The PDK used here is ASAP7 with modified .lib files: the timing, capacitance and power values were changed, while the .lef, .gds and wire RC files are unchanged. All results below are for the modified .lib, and differ from what the original PDK gives.

===== src/rtl/instruction_fetch_if.sv =====
// Instruction memory bus between the fetch unit (master) and instruction memory (slave).
// A read strobed in one cycle returns its word on imem_data in the next cycle.
interface instruction_fetch_if #(
  parameter int PC_WIDTH = 16
);
  logic [PC_WIDTH-1:0] imem_address;
  logic                imem_read;
  logic [15:0]         imem_data;

  modport master (output imem_address, output imem_read, input imem_data);
  modport slave  (input imem_address, input imem_read, output imem_data);
endinterface


===== src/rtl/instruction_fetch.sv =====
// Instruction fetch unit: prefetches 16-bit words into a small FIFO and presents 16/32-bit instructions.
// Optional macro AAP_FETCH_ILLEGAL_CHECK_EN builds the 32-bit second-word legality check.
module instruction_fetch #(
  parameter int                  PC_WIDTH     = 16,
  parameter logic [PC_WIDTH-1:0] RESET_PC     = '0,
  parameter int                  BUFFER_DEPTH = 4
) (
  input  logic                 i_clk,
  input  logic                 i_rst_n,
  instruction_fetch_if.master  imem,
  input  logic                 i_branch_valid,
  input  logic [PC_WIDTH-1:0]  i_branch_target,
  input  logic                 i_decode_stall,
  output logic                 o_fetchvalid,
  output logic [31:0]          o_fetchoutput,
  output logic                 o_fetchlong,
  output logic [PC_WIDTH-1:0]  o_fetchpc,
  output logic                 o_fetchillegal
);
  localparam int            CW      = $clog2(BUFFER_DEPTH + 1);
  localparam logic [CW-1:0] C_ONE   = CW'(1);
  localparam logic [CW-1:0] C_TWO   = CW'(2);
  localparam logic [CW-1:0] C_DEPTH = CW'(BUFFER_DEPTH);

  // Entry 0 is always the FIFO head; pops shift the buffer down.
  logic [15:0]         r_word [BUFFER_DEPTH];
  logic [PC_WIDTH-1:0] r_tag  [BUFFER_DEPTH];
  logic [CW-1:0]       r_count;
  logic                r_inflight;
  logic [PC_WIDTH-1:0] r_if_pc;
  logic [PC_WIDTH-1:0] r_pc;

  logic                w_head_long;
  logic                w_valid;
  logic                w_issue;
  logic                w_push;
  logic                w_xfer;
  logic [CW-1:0]       w_occ;
  logic [CW-1:0]       w_pop;
  logic [CW-1:0]       w_keep;

  assign w_head_long = r_word[0][15];
  assign w_occ       = r_count + CW'(r_inflight);
  assign w_issue     = i_rst_n & ~i_branch_valid & (w_occ < C_DEPTH);
  assign w_push      = r_inflight & ~i_branch_valid;
  assign w_valid     = i_rst_n & ~i_branch_valid &
                       (w_head_long ? (r_count >= C_TWO) : (r_count >= C_ONE));
  assign w_xfer      = w_valid & ~i_decode_stall;
  assign w_pop       = !w_xfer ? '0 : (w_head_long ? C_TWO : C_ONE);
  assign w_keep      = r_count - w_pop;

  always_ff @(posedge i_clk) begin
    if (!i_rst_n) begin
      r_count    <= '0;
      r_inflight <= 1'b0;
      r_if_pc    <= RESET_PC;
      r_pc       <= RESET_PC;
      for (int i = 0; i < BUFFER_DEPTH; i++) begin
        r_word[i] <= '0;
        r_tag[i]  <= '0;
      end
    end else if (i_branch_valid) begin
      // Redirect flushes buffered words and drops the response still in flight.
      r_count    <= '0;
      r_inflight <= 1'b0;
      r_pc       <= i_branch_target;
    end else begin
      for (int i = 0; i < BUFFER_DEPTH; i++) begin
        if (w_pop == C_TWO) begin
          r_word[i] <= r_word[(i + 2) % BUFFER_DEPTH];
          r_tag[i]  <= r_tag[(i + 2) % BUFFER_DEPTH];
        end else if (w_pop == C_ONE) begin
          r_word[i] <= r_word[(i + 1) % BUFFER_DEPTH];
          r_tag[i]  <= r_tag[(i + 1) % BUFFER_DEPTH];
        end
        // Incoming word lands just above whatever survives this cycle's pop.
        if (w_push && (w_keep == CW'(i))) begin
          r_word[i] <= imem.imem_data;
          r_tag[i]  <= r_if_pc;
        end
      end
      r_count    <= w_keep + CW'(w_push);
      r_inflight <= w_issue;
      if (w_issue) begin
        r_if_pc <= r_pc;
        r_pc    <= r_pc + PC_WIDTH'(1);
      end
    end
  end

  assign imem.imem_read    = w_issue;
  assign imem.imem_address = r_pc;

  assign o_fetchvalid  = w_valid;
  assign o_fetchlong   = w_valid & w_head_long;
  assign o_fetchoutput = !w_valid ? 32'h0000_0000 :
                         (w_head_long ? {r_word[1], r_word[0]} : {16'h0000, r_word[0]});
  // With an empty buffer, report the address of the next word that will arrive.
  assign o_fetchpc     = (r_count != '0) ? r_tag[0] : (r_inflight ? r_if_pc : r_pc);

`ifdef AAP_FETCH_ILLEGAL_CHECK_EN
  assign o_fetchillegal = w_valid & w_head_long & ~r_word[1][15];
`else
  assign o_fetchillegal = 1'b0;
`endif

endmodule


===== src/flat_wrapper.sv =====
// flat-port wrapper written by rule: the top's interface ports become plain ports
module instruction_fetch_flat 
#(
  parameter int                  PC_WIDTH     = 16,
  parameter logic [PC_WIDTH-1:0] RESET_PC     = '0,
  parameter int                  BUFFER_DEPTH = 4
)
  (i_clk, i_rst_n, i_branch_valid, i_branch_target, i_decode_stall, o_fetchvalid, o_fetchoutput, o_fetchlong, o_fetchpc, o_fetchillegal, imem_imem_address, imem_imem_read, imem_imem_data);
  instruction_fetch_if #(.PC_WIDTH(PC_WIDTH)) imem_i ();
  input  logic i_clk;
  input  logic i_rst_n;
  input  logic i_branch_valid;
  input  logic [PC_WIDTH-1:0] i_branch_target;
  input  logic i_decode_stall;
  output logic o_fetchvalid;
  output logic [31:0] o_fetchoutput;
  output logic o_fetchlong;
  output logic [PC_WIDTH-1:0] o_fetchpc;
  output logic o_fetchillegal;
  output wire logic [$bits(imem_i.imem_address)-1:0] imem_imem_address;
  output wire logic [$bits(imem_i.imem_read)-1:0] imem_imem_read;
  input wire logic [$bits(imem_i.imem_data)-1:0] imem_imem_data;
  assign imem_imem_address = imem_i.imem_address;
  assign imem_imem_read = imem_i.imem_read;
  assign imem_i.imem_data = imem_imem_data;
  instruction_fetch #(.PC_WIDTH(PC_WIDTH), .RESET_PC(RESET_PC), .BUFFER_DEPTH(BUFFER_DEPTH)) u_core (.i_clk(i_clk), .i_rst_n(i_rst_n), .imem(imem_i), .i_branch_valid(i_branch_valid), .i_branch_target(i_branch_target), .i_decode_stall(i_decode_stall), .o_fetchvalid(o_fetchvalid), .o_fetchoutput(o_fetchoutput), .o_fetchlong(o_fetchlong), .o_fetchpc(o_fetchpc), .o_fetchillegal(o_fetchillegal));
endmodule

===== config.mk =====
export PLATFORM = asap7
export DESIGN_NAME = instruction_fetch_flat
export DESIGN_NICKNAME = d
export VERILOG_FILES = /design/src/rtl/instruction_fetch_if.sv /design/src/rtl/instruction_fetch.sv /design/src/flat_wrapper.sv
export SDC_FILE = /design/constraint.sdc
export NUM_CORES = 1
export LEC_CHECK = 0
export BUFFER_PORTS_ARGS = -buffer_cell BUFx2_ASAP7_75t_R
export CORE_MARGIN = 1
export CORE_UTILIZATION = 40
export CORNER = TC
export CTS_CLUSTER_DIAMETER = 50
export CTS_CLUSTER_SIZE = 10
export DETAILED_ROUTE_END_ITERATION = 8
export SYNTH_ARGS = -nofsm -noshare
export SYNTH_HDL_FRONTEND = slang
export SYNTH_SLANG_ARGS = --single-unit
export TC_NLDM_LIB_FILES = /design/modified/asap7sc7p5t_AO_RVT_TT_nldm_211120.lib /design/modified/asap7sc7p5t_INVBUF_RVT_TT_nldm_220122.lib /design/modified/asap7sc7p5t_OA_RVT_TT_nldm_211120.lib /design/modified/asap7sc7p5t_SIMPLE_RVT_TT_nldm_211120.lib /design/modified/asap7sc7p5t_SEQ_RVT_TT_nldm_220123.lib
export TNS_END_PERCENT = 10

===== constraint.sdc =====
# times in ps, capacitances in fF
create_clock -name i_clk -period 680 [get_ports i_clk]
set_input_delay 68 -clock i_clk [delete_from_list [all_inputs] [get_ports i_clk]]
set_output_delay 68 -clock i_clk [all_outputs]
set_load 0.5 [all_outputs]

===== asap7_excerpts/config.mk =====
# From asap7/config.mk (excerpt)
# The design's config.mk overrides what is set with ?=.
export DONT_USE_CELLS          = *x1p*_ASAP7* *xp*_ASAP7*
export DONT_USE_CELLS          += SDF* ICG*
export IO_PLACER_H             ?= M4
export IO_PLACER_V             ?= M5
export PLACE_DENSITY ?= 0.60
export MIN_ROUTING_LAYER       ?= M2
export MIN_CLK_ROUTING_LAYER   ?= M4
export MAX_ROUTING_LAYER       ?= M7

===== asap7_excerpts/tech.lef =====
# From asap7/lef/asap7_tech_1x_201209.lef (excerpt)
LAYER M1
  TYPE ROUTING ;
  DIRECTION VERTICAL ;
  PITCH 0.036 ;
  WIDTH 0.018 ;
END M1
LAYER M2
  TYPE ROUTING ;
  DIRECTION HORIZONTAL ;
  WIDTH 0.018 ;
  PITCH 0.045 0.036 ;
END M2
LAYER M3
  TYPE ROUTING ;
  DIRECTION VERTICAL ;
  PITCH 0.036 ;
  WIDTH 0.018 ;
END M3
LAYER M4
  TYPE ROUTING ;
  DIRECTION HORIZONTAL ;
  PITCH 0.048 ;
  WIDTH 0.024 ;
END M4
LAYER M5
  TYPE ROUTING ;
  DIRECTION VERTICAL ;
  PITCH 0.048 ;
  WIDTH 0.024 ;
END M5
LAYER M6
  TYPE ROUTING ;
  DIRECTION HORIZONTAL ;
  PITCH 0.064 ;
  WIDTH 0.032 ;
END M6
LAYER M7
  TYPE ROUTING ;
  DIRECTION VERTICAL ;
  PITCH 0.064 ;
  WIDTH 0.032 ;
  TYPE ROUTING ;
  DIRECTION VERTICAL ;
END M7
# From asap7/lef/asap7sc7p5t_28_R_1x_220121a.lef (excerpt)
SITE asap7sc7p5t
  CLASS CORE ;
  SIZE 0.054 BY 0.270 ;
END asap7sc7p5t

===== asap7_excerpts/setRC.tcl =====
# From asap7/setRC.tcl (excerpt)
# kohm/um and fF/um, for estimates until the routed wires are extracted.
set_layer_rc -layer M2 -resistance 4.62311E-02 -capacitance 1.84542E-01
set_layer_rc -layer M3 -resistance 3.63251E-02 -capacitance 1.53955E-01
set_layer_rc -layer M4 -resistance 2.03083E-02 -capacitance 1.89434E-01
set_layer_rc -layer M5 -resistance 1.93005E-02 -capacitance 1.71593E-01
set_layer_rc -layer M6 -resistance 1.18619E-02 -capacitance 1.76146E-01
set_layer_rc -layer M7 -resistance 1.25311E-02 -capacitance 1.47030E-01
set_wire_rc -signal -resistance 3.23151E-02 -capacitance 1.73323E-01
set_wire_rc -clock -resistance 5.13971E-02 -capacitance 1.44549E-01

===== asap7_excerpts/modified/cells.lib =====
/* modified .lib: these are not the original PDK's values */
/* An excerpt, not the whole library; the values are the modified ones that the flow read. Cells:
   for some kinds of gate, the type with the most total area after synthesis of the first run. Some
   cells of the worst setup path after synthesis of the first run are included. Some of that path's
   arcs have their delay table, with only the index points near the path's slews and loads. Where
   several tables fit an arc's edges, the slowest sets its delay; tables that set no delay on this
   path are left out. The other tables are samples, cut to their first index points. All files have
   the units and conditions of the first. Everything else is left out. */
/* /design/modified/asap7sc7p5t_AO_RVT_TT_nldm_211120.lib (modified) */
library (asap7sc7p5t_AO_RVT_TT_nldm_211120) {
  delay_model : table_lookup;
  capacitive_load_unit (1,ff);
  leakage_power_unit : "1pW";
  time_unit : "1ps";
  voltage_unit : "1V";
  nom_voltage : 0.7;
  lu_table_template (delay_template_7x7_x1) {
    variable_1 : input_net_transition;
    variable_2 : total_output_net_capacitance;
  }
  power_lut_template (power_template_7x7_x1) {
    variable_1 : input_transition_time;
    variable_2 : total_output_net_capacitance;
  }
  cell (AO221x1_ASAP7_75t_R) {
    area : 0.1458;
    pin (Y) {
      direction : output;
      function : "(A1 * A2) + (B1 * B2) + (C)";
      max_capacitance : 46.08;
      timing () {
        related_pin : "C";
        timing_sense : positive_unate;
        timing_type : combinational;
        when : "(A1 * !A2 * B1 * !B2)";
        cell_fall (delay_template_7x7_x1) {
          index_1 ("5, 10");
          index_2 ("0.72, 1.44");
          values ( \
            "38.7231, 43.4527", \
            "40.3582, 45.1086" \
          );
        }
      }
    }
    pin (A1) {
      direction : input;
      capacitance : 0.382247;
      rise_capacitance : 0.376586;
      fall_capacitance : 0.382247;
    }
    pin (A2) {
      direction : input;
      capacitance : 0.354461;
      rise_capacitance : 0.352668;
      fall_capacitance : 0.354461;
    }
    pin (B1) {
      direction : input;
      capacitance : 0.419447;
      rise_capacitance : 0.419292;
      fall_capacitance : 0.419447;
    }
    pin (B2) {
      direction : input;
      capacitance : 0.392813;
      rise_capacitance : 0.392813;
      fall_capacitance : 0.388318;
    }
    pin (C) {
      direction : input;
      capacitance : 0.390143;
      rise_capacitance : 0.384954;
      fall_capacitance : 0.390143;
    }
  }
  cell (AOI21x1_ASAP7_75t_R) {
    area : 0.11664;
    leakage_power () {
      value : 129.498;
    }
    pin (Y) {
      direction : output;
      function : "(!A1 * !B) + (!A2 * !B)";
      max_capacitance : 23.04;
      internal_power () {
        related_pin : "B";
        when : "(!A1 * !A2)";
        rise_power (power_template_7x7_x1) {
          index_1 ("5, 10");
          index_2 ("0.36, 0.72, 1.44");
          values ( \
            "0.286632, 0.291093, 0.296535", \
            "0.280141, 0.285688, 0.290706" \
          );
        }
      }
    }
    pin (A1) {
      direction : input;
      capacitance : 0.901141;
      rise_capacitance : 0.890052;
      fall_capacitance : 0.901141;
    }
    pin (A2) {
      direction : input;
      capacitance : 0.780264;
      rise_capacitance : 0.780264;
      fall_capacitance : 0.779597;
    }
    pin (B) {
      direction : input;
      capacitance : 0.91884;
      rise_capacitance : 0.91884;
      fall_capacitance : 0.917244;
    }
  }
}
/* /design/modified/asap7sc7p5t_INVBUF_RVT_TT_nldm_220122.lib (modified) */
library (asap7sc7p5t_INVBUF_RVT_TT_nldm_211120) {
  lu_table_template (delay_template_7x7_x1) {
    variable_1 : input_net_transition;
    variable_2 : total_output_net_capacitance;
  }
  cell (BUFx2_ASAP7_75t_R) {
    area : 0.0729;
    leakage_power () {
      value : 121.419;
    }
    pin (Y) {
      direction : output;
      function : "A";
      max_capacitance : 92.16;
    }
    pin (A) {
      direction : input;
      capacitance : 0.577021;
      rise_capacitance : 0.577021;
      fall_capacitance : 0.576968;
    }
  }
  cell (BUFx6f_ASAP7_75t_R) {
    area : 0.1458;
    pin (Y) {
      direction : output;
      function : "A";
      max_capacitance : 184.32;
      timing () {
        related_pin : "A";
        timing_sense : positive_unate;
        timing_type : combinational;
        cell_fall (delay_template_7x7_x1) {
          index_1 ("10, 20, 40");
          index_2 ("2.88, 5.76, 11.52, 23.04, 46.08");
          values ( \
            "22.6378, 25.5183, 30.3406, 38.9441, 55.3594", \
            "27.2133, 30.053, 34.8758, 43.4588, 59.85", \
            "34.9103, 37.8909, 42.8813, 51.5347, 67.9043" \
          );
        }
      }
    }
    pin (A) {
      direction : input;
      capacitance : 1.2991;
      rise_capacitance : 1.29783;
      fall_capacitance : 1.2991;
    }
  }
  cell (INVx1_ASAP7_75t_R) {
    area : 0.04374;
    leakage_power () {
      value : 35.2996;
    }
    pin (Y) {
      direction : output;
      function : "!A";
      max_capacitance : 46.08;
    }
    pin (A) {
      direction : input;
      capacitance : 0.458747;
      rise_capacitance : 0.458747;
      fall_capacitance : 0.458539;
    }
  }
  cell (INVx2_ASAP7_75t_R) {
    area : 0.05832;
    pin (Y) {
      direction : output;
      function : "!A";
      max_capacitance : 92.16;
      timing () {
        related_pin : "A";
        timing_sense : negative_unate;
        timing_type : combinational;
        cell_rise (delay_template_7x7_x1) {
          index_1 ("5, 10");
          index_2 ("2.88, 5.76");
          values ( \
            "11.486, 18.5497", \
            "13.6486, 20.6678" \
          );
        }
      }
    }
    pin (A) {
      direction : input;
      capacitance : 0.882679;
      rise_capacitance : 0.882679;
      fall_capacitance : 0.881791;
    }
  }
}
/* /design/modified/asap7sc7p5t_OA_RVT_TT_nldm_211120.lib (modified) */
library (asap7sc7p5t_OA_RVT_TT_nldm_211120) {
  lu_table_template (delay_template_7x7_x1) {
    variable_1 : input_net_transition;
    variable_2 : total_output_net_capacitance;
  }
  power_lut_template (power_template_7x7_x1) {
    variable_1 : input_transition_time;
    variable_2 : total_output_net_capacitance;
  }
  cell (OA222x2_ASAP7_75t_R) {
    area : 0.17496;
    leakage_power () {
      value : 200.171;
    }
    pin (Y) {
      direction : output;
      function : "(A1 * B1 * C1) + (A1 * B1 * C2) + (A1 * B2 * C1) + (A1 * B2 * C2) + (A2 * B1 * C1) + (A2 * B1 * C2) + (A2 * B2 * C1) + (A2 * B2 * C2)";
      max_capacitance : 92.16;
      timing () {
        related_pin : "A1";
        timing_sense : positive_unate;
        timing_type : combinational;
        cell_rise (delay_template_7x7_x1) {
          index_1 ("5, 10");
          index_2 ("1.44, 2.88");
          values ( \
            "25.112, 28.5626", \
            "26.1479, 29.6043" \
          );
        }
      }
      internal_power () {
        related_pin : "C2";
        when : "(!A1 * A2 * !B1 * B2 * !C1)";
        rise_power (power_template_7x7_x1) {
          index_1 ("5, 10, 20");
          index_2 ("1.44, 2.88, 5.76");
          values ( \
            "0.200605, 0.204874, 0.211215", \
            "0.200316, 0.203463, 0.210381", \
            "0.196193, 0.199916, 0.207204" \
          );
        }
      }
    }
    pin (A1) {
      direction : input;
      capacitance : 0.647978;
      rise_capacitance : 0.647848;
      fall_capacitance : 0.647978;
    }
    pin (A2) {
      direction : input;
      capacitance : 0.599973;
      rise_capacitance : 0.592486;
      fall_capacitance : 0.599973;
    }
    pin (B1) {
      direction : input;
      capacitance : 0.599057;
      rise_capacitance : 0.599057;
      fall_capacitance : 0.591964;
    }
    pin (B2) {
      direction : input;
      capacitance : 0.548803;
      rise_capacitance : 0.547784;
      fall_capacitance : 0.548803;
    }
    pin (C1) {
      direction : input;
      capacitance : 0.60333;
      rise_capacitance : 0.60333;
      fall_capacitance : 0.595351;
    }
    pin (C2) {
      direction : input;
      capacitance : 0.566706;
      rise_capacitance : 0.566706;
      fall_capacitance : 0.566295;
    }
  }
}
/* /design/modified/asap7sc7p5t_SIMPLE_RVT_TT_nldm_211120.lib (modified) */
library (asap7sc7p5t_SIMPLE_RVT_TT_nldm_211120) {
  lu_table_template (delay_template_7x7_x1) {
    variable_1 : input_net_transition;
    variable_2 : total_output_net_capacitance;
  }
  cell (AND2x2_ASAP7_75t_R) {
    area : 0.08748;
    leakage_power () {
      value : 86.8759;
    }
    pin (Y) {
      direction : output;
      function : "(A * B)";
      max_capacitance : 92.16;
      timing () {
        related_pin : "A";
        timing_sense : positive_unate;
        timing_type : combinational;
        cell_fall (delay_template_7x7_x1) {
          index_1 ("5, 10, 20");
          index_2 ("1.44, 2.88");
          values ( \
            "20.5917, 23.8176", \
            "22.3768, 25.7023", \
            "26.1822, 29.3874" \
          );
        }
      }
    }
    pin (A) {
      direction : input;
      capacitance : 0.517159;
      rise_capacitance : 0.517159;
      fall_capacitance : 0.50301;
    }
    pin (B) {
      direction : input;
      capacitance : 0.563165;
      rise_capacitance : 0.562847;
      fall_capacitance : 0.563165;
    }
  }
  cell (FAx1_ASAP7_75t_R) {
    area : 0.20412;
    leakage_power () {
      value : 184.604;
    }
    pin (CON) {
      direction : output;
      function : "(!A * !B) + (!A * !CI) + (!B * !CI)";
      max_capacitance : 46.08;
    }
    pin (SN) {
      direction : output;
      function : "(A * B * !CI) + (A * !B * CI) + (!A * B * CI) + (!A * !B * !CI)";
      max_capacitance : 46.08;
      timing () {
        related_pin : "B";
        timing_sense : positive_unate;
        timing_type : combinational;
        when : "(A * !CI)";
        cell_rise (delay_template_7x7_x1) {
          index_1 ("20, 40, 80");
          index_2 ("2.88, 5.76");
          values ( \
            "63.4527, 105.561", \
            "68.4777, 110.558", \
            "79.3416, 121.509" \
          );
        }
      }
    }
    pin (A) {
      direction : input;
      capacitance : 1.8635;
      rise_capacitance : 1.85976;
      fall_capacitance : 1.8635;
    }
    pin (B) {
      direction : input;
      capacitance : 2.03664;
      rise_capacitance : 2.03578;
      fall_capacitance : 2.03664;
    }
    pin (CI) {
      direction : input;
      capacitance : 1.52435;
      rise_capacitance : 1.52215;
      fall_capacitance : 1.52435;
    }
  }
  cell (NAND2x1_ASAP7_75t_R) {
    area : 0.08748;
    leakage_power () {
      value : 57.4784;
    }
    pin (Y) {
      direction : output;
      function : "(!A) + (!B)";
      max_capacitance : 46.08;
      timing () {
        related_pin : "A";
        timing_sense : negative_unate;
        timing_type : combinational;
        cell_fall (delay_template_7x7_x1) {
          index_1 ("20, 40");
          index_2 ("2.88, 5.76, 11.52");
          values ( \
            "20.2259, 29.7446, 48.675", \
            "24.7332, 35.279, 54.3841" \
          );
        }
      }
    }
    pin (A) {
      direction : input;
      capacitance : 0.930772;
      rise_capacitance : 0.930772;
      fall_capacitance : 0.896733;
    }
    pin (B) {
      direction : input;
      capacitance : 0.930911;
      rise_capacitance : 0.929512;
      fall_capacitance : 0.930911;
    }
  }
  cell (NOR2x1_ASAP7_75t_R) {
    area : 0.08748;
    leakage_power () {
      value : 73.8565;
    }
    pin (Y) {
      direction : output;
      function : "(!A * !B)";
      max_capacitance : 46.08;
      timing () {
        related_pin : "A";
        timing_sense : negative_unate;
        timing_type : combinational;
        cell_rise (delay_template_7x7_x1) {
          index_1 ("5, 10");
          index_2 ("0.72, 1.44, 2.88");
          values ( \
            "13.1046, 17.066, 24.8702", \
            "15.2276, 19.2204, 27.0651" \
          );
        }
      }
    }
    pin (A) {
      direction : input;
      capacitance : 1.02139;
      rise_capacitance : 0.983018;
      fall_capacitance : 1.02139;
    }
    pin (B) {
      direction : input;
      capacitance : 1.03752;
      rise_capacitance : 1.03752;
      fall_capacitance : 1.035;
    }
  }
  cell (OR3x1_ASAP7_75t_R) {
    area : 0.08748;
    leakage_power () {
      value : 70.1384;
    }
    pin (Y) {
      direction : output;
      function : "(A) + (B) + (C)";
      max_capacitance : 46.08;
    }
    pin (A) {
      direction : input;
      capacitance : 0.467292;
      rise_capacitance : 0.467292;
      fall_capacitance : 0.465635;
    }
    pin (B) {
      direction : input;
      capacitance : 0.436919;
      rise_capacitance : 0.427977;
      fall_capacitance : 0.436919;
    }
    pin (C) {
      direction : input;
      capacitance : 0.437145;
      rise_capacitance : 0.427369;
      fall_capacitance : 0.437145;
    }
  }
  cell (OR4x1_ASAP7_75t_R) {
    area : 0.10206;
    pin (Y) {
      direction : output;
      function : "(A) + (B) + (C) + (D)";
      max_capacitance : 46.08;
      timing () {
        related_pin : "C";
        timing_sense : positive_unate;
        timing_type : combinational;
        cell_fall (delay_template_7x7_x1) {
          index_1 ("20, 40");
          index_2 ("0.72, 1.44");
          values ( \
            "37.0915, 40.9731", \
            "40.7569, 44.6261" \
          );
        }
      }
    }
    pin (A) {
      direction : input;
      capacitance : 0.470978;
      rise_capacitance : 0.470978;
      fall_capacitance : 0.468073;
    }
    pin (B) {
      direction : input;
      capacitance : 0.435965;
      rise_capacitance : 0.427448;
      fall_capacitance : 0.435965;
    }
    pin (C) {
      direction : input;
      capacitance : 0.432744;
      rise_capacitance : 0.424253;
      fall_capacitance : 0.432744;
    }
    pin (D) {
      direction : input;
      capacitance : 0.448113;
      rise_capacitance : 0.438286;
      fall_capacitance : 0.448113;
    }
  }
  cell (TIELOx1_ASAP7_75t_R) {
    area : 0.04374;
    leakage_power () {
      value : 1.02647;
    }
    pin (L) {
      direction : output;
      function : "0";
    }
  }
  cell (XNOR2x2_ASAP7_75t_R) {
    area : 0.16038;
    leakage_power () {
      value : 189.23;
    }
    pin (Y) {
      direction : output;
      function : "(A * B) + (!A * !B)";
      max_capacitance : 92.16;
      timing () {
        related_pin : "A";
        timing_sense : positive_unate;
        timing_type : combinational;
        when : "B";
        cell_rise (delay_template_7x7_x1) {
          index_1 ("5, 10");
          index_2 ("1.44, 2.88, 5.76");
          values ( \
            "27.0364, 31.5991, 39.4349", \
            "28.4619, 33.024, 40.8613" \
          );
        }
      }
    }
    pin (A) {
      direction : input;
      capacitance : 0.739218;
      rise_capacitance : 0.735979;
      fall_capacitance : 0.739218;
    }
    pin (B) {
      direction : input;
      capacitance : 0.714664;
      rise_capacitance : 0.714664;
      fall_capacitance : 0.635185;
    }
  }
}
/* /design/modified/asap7sc7p5t_SEQ_RVT_TT_nldm_220123.lib (modified) */
library (asap7sc7p5t_SEQ_RVT_TT_nldm_220123) {
  lu_table_template (delay_template_7x7) {
    variable_1 : input_net_transition;
    variable_2 : total_output_net_capacitance;
  }
  power_lut_template (passive_power_template_7x1) {
    variable_1 : input_transition_time;
  }
  cell (DFFHQNx1_ASAP7_75t_R) {
    area : 0.2916;
    leakage_power () {
      value : 153.924;
    }
    pin (QN) {
      direction : output;
      function : "IQN";
      max_capacitance : 46.08;
      timing () {
        related_pin : "CLK";
        timing_sense : non_unate;
        timing_type : rising_edge;
        cell_rise (delay_template_7x7) {
          index_1 ("5, 10");
          index_2 ("0.72, 1.44");
          values ( \
            "41.7282, 46.0651", \
            "43.2641, 47.6058" \
          );
        }
      }
    }
    pin (CLK) {
      direction : input;
      capacitance : 0.417768;
      rise_capacitance : 0.417531;
      fall_capacitance : 0.417768;
      internal_power () {
        when : "(!D * !QN)";
        fall_power (passive_power_template_7x1) {
          index_1 ("5, 10");
          values ( \
            "1.00995, 1.00391" \
          );
        }
      }
    }
    pin (D) {
      direction : input;
      capacitance : 0.491763;
      rise_capacitance : 0.491763;
      fall_capacitance : 0.489021;
    }
    ff (IQN,IQNN) {
      clocked_on : "CLK";
      next_state : "!D";
    }
  }
}

# results with the modified .lib
# Word-level counts from Yosys, hierarchy flattened
# Memory sizes are Yosys's and may differ from the RTL's.
# Index checks and enable logic that the tools add are counted.
totals:
  register_bits: 36
  ramBits: 128
  out_inout_bits: 68
  word_cells: 119
  mem_count: 2
classes:
  add_sub_neg: 4
  magnitude_cmp: 3
  eq_ne: 5
  muxes: 59
  bitwise: 33
  reduce_logical: 9
memory_table:
  columns: ["name", "depth", "word_bits", "read_ports", "rd_clocked_by_memory_dff", "wr", "line_no", "source"]
  rows:
  - ["u_core.r_tag", 4, 16, 4, 0, 4, "instruction_fetch.sv:27", "logic [PC_WIDTH-1:0] r_tag [BUFFER_DEPTH];"]
  - ["u_core.r_word", 4, 16, 4, 0, 4, "instruction_fetch.sv:26", "logic [15:0] r_word [BUFFER_DEPTH];"]
ops:
  columns: ["operator", "n"]
  rows:
  - ["16-bit two-way mux", 28]
  - ["32-bit two-way mux", 2]
  - ["1-bit two-way mux", 27]
  - ["1-bit OR", 24]
  - ["16-bit by 1-bit adder with 16-bit output (second input constant)", 1]
  - ["3-bit by 2-bit == test with 1-bit output (second input constant)", 3]
  - ["3-bit by 1-bit adder with 3-bit output", 2]
  - ["1-bit AND", 6]
  - ["3-bit by 1-bit == test with 1-bit output (second input constant)", 2]
  - ["1-bit logical AND", 4]
  - ["3-bit by 1-bit >= comparator with 1-bit output (second input constant)", 1]
  - ["3-bit by 2-bit >= comparator with 1-bit output (second input constant)", 1]
  - ["3-bit logical NOT", 1]
  - ["3-bit < comparator (second input constant)", 1]
  - ["3-bit two-way mux", 1]
  - ["1-bit inverter", 3]
  - ["3-bit nonzero test", 1]
  - ["3-bit subtractor", 1]
  - ["2-bit two-way mux", 1]
  - ["2-bit AND reduction", 1]
  - ["2-bit nonzero test", 1]
  - ["2-bit OR reduction", 1]

# Depth between registers and ports, before layout
# Gate-level depths: netlist of the first run.
depth:
  depth_word: 13
  mapped_depth: 15

# Worst setup path before layout of the first run
# No wires, ideal clock.
synth_timing:
  path_kind: "input-to-reg"
  from: "input i_branch_valid"
  to: "memory u_core.r_tag[3][7], in the netlist u_core.r_tag[0][55]"
  setup_time_ps: 4.9
  arrival_time_ps: 540.8
  t_required_ps: 675.1
  setup_slack_ps: 134.3
  path_stages: 13
  path_buffers: 4
  cell_sequence: "INVx2 NAND2x1 OR4x1 BUFx6f BUFx3 INVx1 FAx1 INVx1 OR3x2 BUFx6f AND2x2 AO221x1 BUFx3"
synth_lines:
  columns: ["element", "line_no", "source"]
  rows:
  - ["from (decl)", "flat_wrapper.sv:12", "input logic i_branch_valid;"]
  - ["to (decl)", "instruction_fetch.sv:27", null]

# Worst setup path in the final report of the first run
layout_timing:
  from: "register u_core.r_count[1]"
  to: "output imem_imem_read"
layout_between:
  elab_chain_cells: 3
layout_rtl:
  columns: ["element", "line_no", "source"]
  rows:
  - ["from (decl)", "instruction_fetch.sv:28", "logic [CW-1:0] r_count;"]
  - ["from (signal assigned)", "instruction_fetch.sv:82", "r_count <= w_keep + CW'(w_push);"]
  - ["3-bit by 1-bit adder with 3-bit output", "instruction_fetch.sv:43", "assign w_occ = r_count + CW'(r_inflight);"]
  - ["3-bit < comparator", "instruction_fetch.sv:44", "assign w_issue = i_rst_n & ~i_branch_valid & (w_occ < C_DEPTH);"]
  - ["1-bit AND", "instruction_fetch.sv:44", null]
  - ["to (decl)", "flat_wrapper.sv:21", "output wire logic [$bits(imem_i.imem_read)-1:0] imem_imem_read;"]
# No other way between the ends.

# Cells and area after synthesis of the first run, for the excerpt's cell types
synth_cells_by_type:
  columns: ["lib_cell", "n", "area_um2"]
  rows:
  - ["DFFHQNx1", 164, 47.822]
  - ["OA222x2", 96, 16.796]
  - ["AOI21x1", 100, 11.664]
  - ["NOR2x1", 105, 9.185]
  - ["AND2x2", 87, 7.611]
  - ["BUFx2", 67, 4.884]
  - ["AO221x1", 32, 4.666]
  - ["INVx1", 81, 3.543]
  - ["NAND2x1", 24, 2.100]
  - ["BUFx6f", 9, 1.312]
  - ["OR3x1", 14, 1.225]
  - ["XNOR2x2", 5, 0.802]
  - ["OR4x1", 7, 0.714]
  - ["FAx1", 1, 0.204]
  - ["INVx2", 2, 0.117]
  - ["TIELOx1", 1, 0.044]
  - ["types not in the excerpt (20)", 207, 22.497]
  - ["total", 1002, 135.186]

# Cell delays on the worst setup path before layout of the first run
# No wires, ideal clock.
synth_launch:
  path_kind: "input-to-reg"
  port_arrival_ps: 68.0
synth_path_arcs:
  columns: ["lib_cell", "arc", "edges", "input_slew_ps", "fanout", "load_cap_fF", "cell_delay_ps", "out_arrival_ps"]
  rows:
  - ["INVx2", "A -> Y", "fall -> rise", 0.0, 7, 4.01, 12.1, 80.1]
  - ["NAND2x1", "A -> Y", "rise -> fall", 22.7, 10, 4.33, 25.7, 105.8]
  - ["OR4x1", "C -> Y", "fall -> fall", 35.3, 1, 1.30, 43.0, 148.8]
  - ["BUFx6f", "A -> Y", "fall -> fall", 17.4, 10, 12.11, 34.1, 182.9]
  - ["BUFx3", "A -> Y", "fall -> fall", 23.6, 10, 5.70, 37.2, 220.1]
  - ["INVx1", "A -> Y", "fall -> rise", 22.5, 2, 2.63, 25.6, 245.7]
  - ["FAx1", "B -> SN", "rise -> rise", 33.8, 6, 3.28, 72.8, 318.6]
  - ["INVx1", "A -> Y", "rise -> fall", 83.5, 7, 4.71, 52.1, 370.7]
  - ["OR3x2", "A -> Y", "fall -> fall", 60.0, 5, 4.90, 53.6, 424.2]
  - ["BUFx6f", "A -> Y", "fall -> fall", 25.8, 10, 5.10, 31.7, 455.9]
  - ["AND2x2", "A -> Y", "fall -> fall", 14.0, 1, 0.39, 21.5, 477.4]
  - ["AO221x1", "C -> Y", "fall -> fall", 6.9, 1, 0.68, 39.1, 516.5]
  - ["BUFx3", "A -> Y", "fall -> fall", 15.9, 1, 0.49, 24.4, 540.8]
synth_capture:
  arrival_time_ps: 540.8
  t_required_ps: 675.1
  setup_slack_ps: 134.3

# results with the modified .lib
==> impl_metrics.py, run 1 <==
metrics = {
    "grt": {
        "grt_max_degree": 107,
        "grt_pass1_vias": 8745,
        "grt.total_usage_pct": 8.86,
        "grt_first_pass_wirelength_um": 4670,
        "grt_overflow": 0,
    },
    "synth": {
        "syn-cell-area_um2": 135,
        "avgSynthCellArea_um2": 0.135,
        "synth_cell_types": 36,
        "synth_nets": 1039,
        "ys_seq_elements": 164,
        "ys_seq_area_share_pct": 35.4,
        "ys_warn_count": 1,
        "synthCells": 1002,
    },
    "floorplan": {
        "fp.dieW_um": 20.4,
        "core_area_um2": 331,
        "dieArea_um2": 415,
        "io_pins": 104,
        "initial_core_util_pct": 40.8,
        "die_h_um": 20.4,
        "rows": 67,
    },
    "sta": {
        "slew_viol_final": 0,
        "rsz0062_at_grt": "false",
        "hold_violations": 0,
        "timing.hold.ws_ps": 6.69,
        "finClkSkew_ps": 9.54,
        "setup_violations": 0,
        "tns_ps": 0,
        "max_freq_ghz": 1.86,
        "fin_crit_sh_pct": 79.2,
        "tightest_slew_ps": 313,
        "slew_headroom_pct": 2.27,
        "period_minus_slack_ps": 538,
    },
    "cts": {
        "post_cts_resized": 0,
        "post_cts.repair.setup_buffers": 0,
        "cts_max_level": 4,
        "clkSinkCount": 164,
        "clockRootBuffer": "BUFx4",
        "cts_hold_buffers": 31,
        "numCtsBuffers": 17,
        "clkTransAtPathRegs_ps": 22,
        "clk_path_buf_depth": 2,
        "clk_latency_ps": 119,
        "cts_tree": "built",
    },
    "layout": {
        "final_common_cell": "DFFHQNx1",
        "design_area_um2": 147,
        "antenna_cells": 0,
        "nets": 1085,
        "area_growth_pct": 8.87,
        "fin_util_pct": 44.4,
        "mostFrequentLayoutCells": "DFFHQNx1, BUFx2, NOR2x1",
        "drive_above_1_share_pct": 41.8,
        "stdcell_count": 1194,
    },
    "detailed_routing": {
        "viasPerCell": 8.22,
        "wl_per_cell_um": 2.57,
        "route.m3.wl_um": 1340,
        "drc": 0,
        "routed_wl_um": 3070,
        "first_pass_iters": 4,
        "antenna_left": 0,
        "vias": 9811,
        "wl_m2_um": 1380,
        "wl_m4_um": 309,
        "first_iter_violations": 320,
    },
    "worst_setup_path": {
        "start_kind": "register",
        "r2r_start": "u_core.r_word[0][15]",
        "endpoint_kind": "primary output",
        "r2r_slack_ps": 154,
        "r2r.worst_path.cells": 11,
        "path_max_fanout": 23,
        "required_ps": 612,
        "r2r_end": "u_core.r_word[2][8]",
        "crit_type": "reg2out",
        "worstPathArrival_ps": 470,
    },
    "power_and_ir_drop": {
        "powerDensity_nw_per_um2": 6010,
        "p_leak_nw": 114,
        "ir_drop_v": 0.00229,
    },
    "min_path": {
        "min_to": "u_core.imem.imem_address[11]",
        "hold_path_depth": 4,
        "holdCritStartpoint": "i_branch_valid",
        "hp-class": "in2reg",
    },
    "status": {
        "status": "finished clean",
    },
    "placed_design": {
        "hpwl_um": 1960,
        "port-buffer-count": 102,
        "dp_cells": 1132,
        "postPlaceCellArea_um2": 138,
        "gp_congestion": 0.548,
    },
    "job": {
        "cap_violations": 0,
    },
}
cells by family after synthesis:
logic type                 share of synthesized area (%)
AOI/OAI and AO/OA                                   36.5
xor gates and xnor gates                           0.712
adders and majority gates                          0.151
buffers and inverters                               10.5
DFF                                                 35.4
other                                             0.0324
and+or+nand+nor                                     16.8
cells in the mapped netlist:
library cell	n	share of area, %
NOR2x1	105	6.8
DFFHQNx1	164	35
INVx1	81	2.6
OR2x2	4	0.26
BUFx4f	3	0.26
BUFx6f	9	0.97
OAI21x1	1	0.086
OA222x2	96	12
AO22x2	1	0.11
OAI22x1	31	3.3
OR5x1	1	0.086
BUFx3	45	2.9
AND3x1	11	0.71
OA21x2	40	3.0
AO32x1	11	0.95
OR3x2	1	0.075
XNOR2x2	5	0.59
OR3x1	14	0.91
FAx1	1	0.15
OA211x2	19	1.6
AOI22x1	1	0.11
INVx2	2	0.086
NAND2x2	1	0.11
AO22x1	2	0.19
XOR2x2	1	0.12
OA31x2	3	0.49
OR4x1	7	0.53
AO21x1	28	1.8
AOI211x1	2	0.26
AO221x1	32	3.5
BUFx2	67	3.6
AND2x2	87	5.6
NAND2x1	24	1.6
AOI21x1	100	8.6
TIELOx1	1	0.032
NOR2x2	1	0.11
worst max-delay path by stage:
stage | end | startpoint | slack [ps]
floorplan | u_core.r_tag[0][55] | i_branch_valid | 134
global placement | u_core.r_word[2][12] | i_branch_valid | 149
detailed placement | u_core.r_word[2][8] | i_branch_valid | 140
CTS | imem_imem_read | u_core.r_count[1] | 142
global route | imem_imem_read | u_core.r_count[1] | 120
finish | imem_imem_read | u_core.r_count[1] | 142
worst max-delay path, stage by stage (launching register included):
cell,delay [ps]
DFFHQNx1,65
OR3x1,38
XNOR2x2,52
NAND2x2,68
INVx2,68
BUFx2,51
where the power goes:
group / internal [mW] / leakage, nW / switching, mW
Sequential: 0.516 / 24.3 / 0.0110
Clock: 0.175 / 6.80 / 0.119
Combinational: 0.0353 / 83.3 / 0.0279
Total: 0.726 / 114 / 0.158
through the flow:
stage,setup slack (ps),total power [mW]
floorplan,134,0.591
global placement,149,0.608
detailed placement,140,0.608
CTS,142,0.887
global route,120,0.900
finish,142,0.884
final cells by class:
class,instances,area (um2)
Fill cell,1599,184
Multi-Input combinational cell,630,73.2
Sequential cell,164,47.8
Timing Repair Buffer,151,11.6
Clock buffer,20,4.16
Tap cell,134,3.91
Inverter,83,3.66
Clock inverter,11,2.78
Tie cell,1,0.0437
flip-flops by register name (all words and copies together), names as in the netlist:
signal                    cells
u_core.r_tag                 64
u_core.r_word                64
u_core.r_if_pc               16
u_core.r_inflight             1
u_core.r_count                3
u_core.imem.imem_address     16
per-layer routing:
layer,vias up,GRT usage (%),part of all wire (%)
M7,-,0,0
M6,0,0,0
M5,0,1.35,1.1
M4,39,2.95,10
M3,550,15.9,44
M2,5482,23.1,45
M1,3740,-,-
(Power assumes the default switching activity.)
==> inputs of run 2 (changes only) <==
==> constraint.sdc (replaced) <==
# times in ps, capacitances in fF
create_clock -name i_clk -period 485 [get_ports i_clk]
set_input_delay 48.5 -clock i_clk [delete_from_list [all_inputs] [get_ports i_clk]]
set_output_delay 48.5 -clock i_clk [all_outputs]
set_load 0.5 [all_outputs]
# results with the modified .lib
==> run 2 against run 1 <==
First-iteration DRC count shrank 50%; non-clock buffer count grew 58; routed wire length grew 1.0%; via count grew 3.3%; clock power grew 48%; die area is the same; flip-flop and latch count is the same; global-route usage grew 0.13 points; largest cell class unchanged; highest routed layer unchanged.
==> impl_metrics.py, run 2 (synthesis results as in run 1) <==
metrics = {
    "power_and_ir_drop": {
        "internal_power_mw": 1.05,
        "clkPwrFrac_pct": 34.3,
        "pwr-share-seq_pct": 58.1,
        "switching_share_pct": 17.5,
        "powerDensity_nw_per_um2": 8380,
        "ir_drop_v": 0.00294,
        "power_switching_mw": 0.223,
        "comb_power_share_pct": 7.7,
        "p_leak_nw": 120,
    },
    "grt": {
        "grt_max_degree": 92,
        "grt_overflow": 0,
        "grt_pass1_vias": 8855,
        "grt.total_usage_pct": 8.99,
        "grt_first_pass_wirelength_um": 4770,
    },
    "worst_setup_path": {
        "required_ps": 437,
        "path_max_fanout": 17,
        "crit_type": "reg2out",
        "startpoint": "u_core.r_word[0][15]",
        "r2r.worst_path.cells": 8,
        "r2r_slack_ps": 45,
        "endpoint_kind": "primary output",
        "r2r_start": "u_core.r_word[0][15]",
        "worstPathArrival_ps": 412,
        "start_kind": "register",
    },
    "cts": {
        "clkSinkCount": 164,
        "cts_max_level": 4,
        "clockRootBuffer": "BUFx4",
        "clk_latency_ps": 117,
        "clkTransAtPathRegs_ps": 22,
        "clk_path_buf_depth": 2,
        "numCtsBuffers": 17,
        "cts_tree": "built",
    },
    "placed_design": {
        "gp_congestion": 0.541,
        "port-buffer-count": 102,
        "dp_slack_ps": 42.4,
        "postPlaceCellArea_um2": 139,
        "hpwl_um": 1970,
    },
    "sta": {
        "timing.final.ws_setup_ps": 24.2,
        "finClkSkew_ps": 8.24,
        "slew_headroom_pct": 32.6,
        "rsz0062_at_grt": "false",
        "tns_ps": 0,
        "hold_violations": 0,
        "timing.hold.ws_ps": 13.0,
        "fin_crit_sh_pct": 95.0,
        "setup_violations": 0,
        "slew_viol_final": 0,
        "tightest_slew_ps": 216,
        "period_minus_slack_ps": 461,
        "max_freq_ghz": 2.17,
    },
    "layout": {
        "antenna_cells": 0,
        "mostFrequentLayoutCells": "BUFx2, DFFHQNx1, NOR2x1",
        "nets": 1143,
        "fillers": 1625,
        "area_growth_pct": 12.4,
        "multi_input_area_um2": 73.2,
        "design_area_um2": 152,
        "drive_above_1_share_pct": 45.1,
        "final_common_cell": "BUFx2",
        "regArea_um2": 47.8,
        "top_regs": "u_core.r_tag: 64 flops, u_core.r_word: 64 flops",
    },
    "detailed_routing": {
        "antenna_left": 0,
        "routed_wl_um": 3100,
        "wl_per_cell_um": 2.47,
        "viasPerCell": 8.09,
        "drc": 0,
        "vias": 10100,
        "first_iter_violations": 161,
        "first_pass_iters": 4,
    },
    "floorplan": {
        "initial_core_util_pct": 40.8,
        "die_h_um": 20.4,
        "dieArea_um2": 415,
        "fp.dieW_um": 20.4,
        "core_area_um2": 331,
        "rows": 67,
        "io_pins": 104,
    },
    "min_path": {
        "holdCritStartpoint": "i_branch_target[8]",
        "hold_path_depth": 4,
        "hp-class": "in2reg",
    },
    "status": {
        "status": "finished clean",
    },
    "job": {
        "cap_violations": 0,
    },
}
==> run 2: cell types whose count changed in the layout (fill, tap and decap cells not counted) <==
cell	previous run	this run
INVx4	3	1
INVx5	1	3
INVx2	2	5
INVx3	0	1
BUFx16f	2	4
BUFx3	12	22
CKINVDCx9p33	1	0
CKINVDCx5p33	2	1
CKINVDCx6p67	2	3
BUFx2	133	179
BUFx6f	7	8
INVx1	81	78
==> run 2: worst paths after layout <==
path,to
worst min-delay path,u_core.imem.imem_address[8]
worst min register to register,u_core.r_tag[0][21]
worst max register to register,u_core.r_word[3][12]
worst max-delay path,o_fetchoutput[29]
==> run 2: final cells by class <==
class,instances,area share [%]
Clock inverter,11,1.61
Multi-Input combinational cell,630,48.2
Timing Repair Buffer,209,10.6
Inverter,83,2.48
Tap cell,134,2.57
Tie cell,1,0.0288
Sequential cell,164,31.5
Clock buffer,21,3.06
==> run 2: stage by stage <==
step | instances | utilization, % | power, mW
2_1_floorplan | 1002 | - | 0.829
3_3_place_gp | 1142 | 42.0 | 0.854
3_5_place_dp | 1142 | 42.0 | 0.853
4_1_cts | 1246 | 45.7 | 1.27
5_1_grt | 1253 | 45.9 | 1.30
6_report | 1253 | 45.9 | 1.27
==> run 2: power groups by stage <==
stage / Sequential [mW] / Combinational, mW / Clock, mW
global route: 0.740 / 0.102 / 0.453
CTS: 0.739 / 0.0969 / 0.439
floorplan: 0.765 / 0.0637 / 0
global placement: 0.769 / 0.0848 / 0
detailed placement: 0.768 / 0.0848 / 0
finish: 0.739 / 0.0976 / 0.436
==> run 2: layer usage <==
| layer | vias to the layer above | wire (um) | part of all wire, % | track usage (%) |
|---|---|---|---|---|
| M7 | - | 0 | 0 | 0 |
| M6 | 0 | 0 | 0 | 0 |
| M5 | 0 | 44 | 1.4 | 1.44 |
| M4 | 40 | 276 | 8.9 | 2.64 |
| M3 | 565 | 1410 | 46 | 16.8 |
| M2 | 5673 | 1360 | 44 | 23.0 |
| M1 | 3857 | - | - | - |
==> run 2: what timing repair did <==
action	4_1_cts	5_1_grt
hold buffers	72	5
endpoints found under the hold margin	80	5
resized for setup	1	0
pin swaps	1	1
setup buffers	0	2
endpoints found under the setup margin	1	1
==> run 2: worst max-delay path, stage by stage (launching register included) <==
cell and delay [ps]:
DFFHQNx1 51, INVx2 18, OA211x2 30, OR3x1 99, NOR2x1 46, BUFx2 41
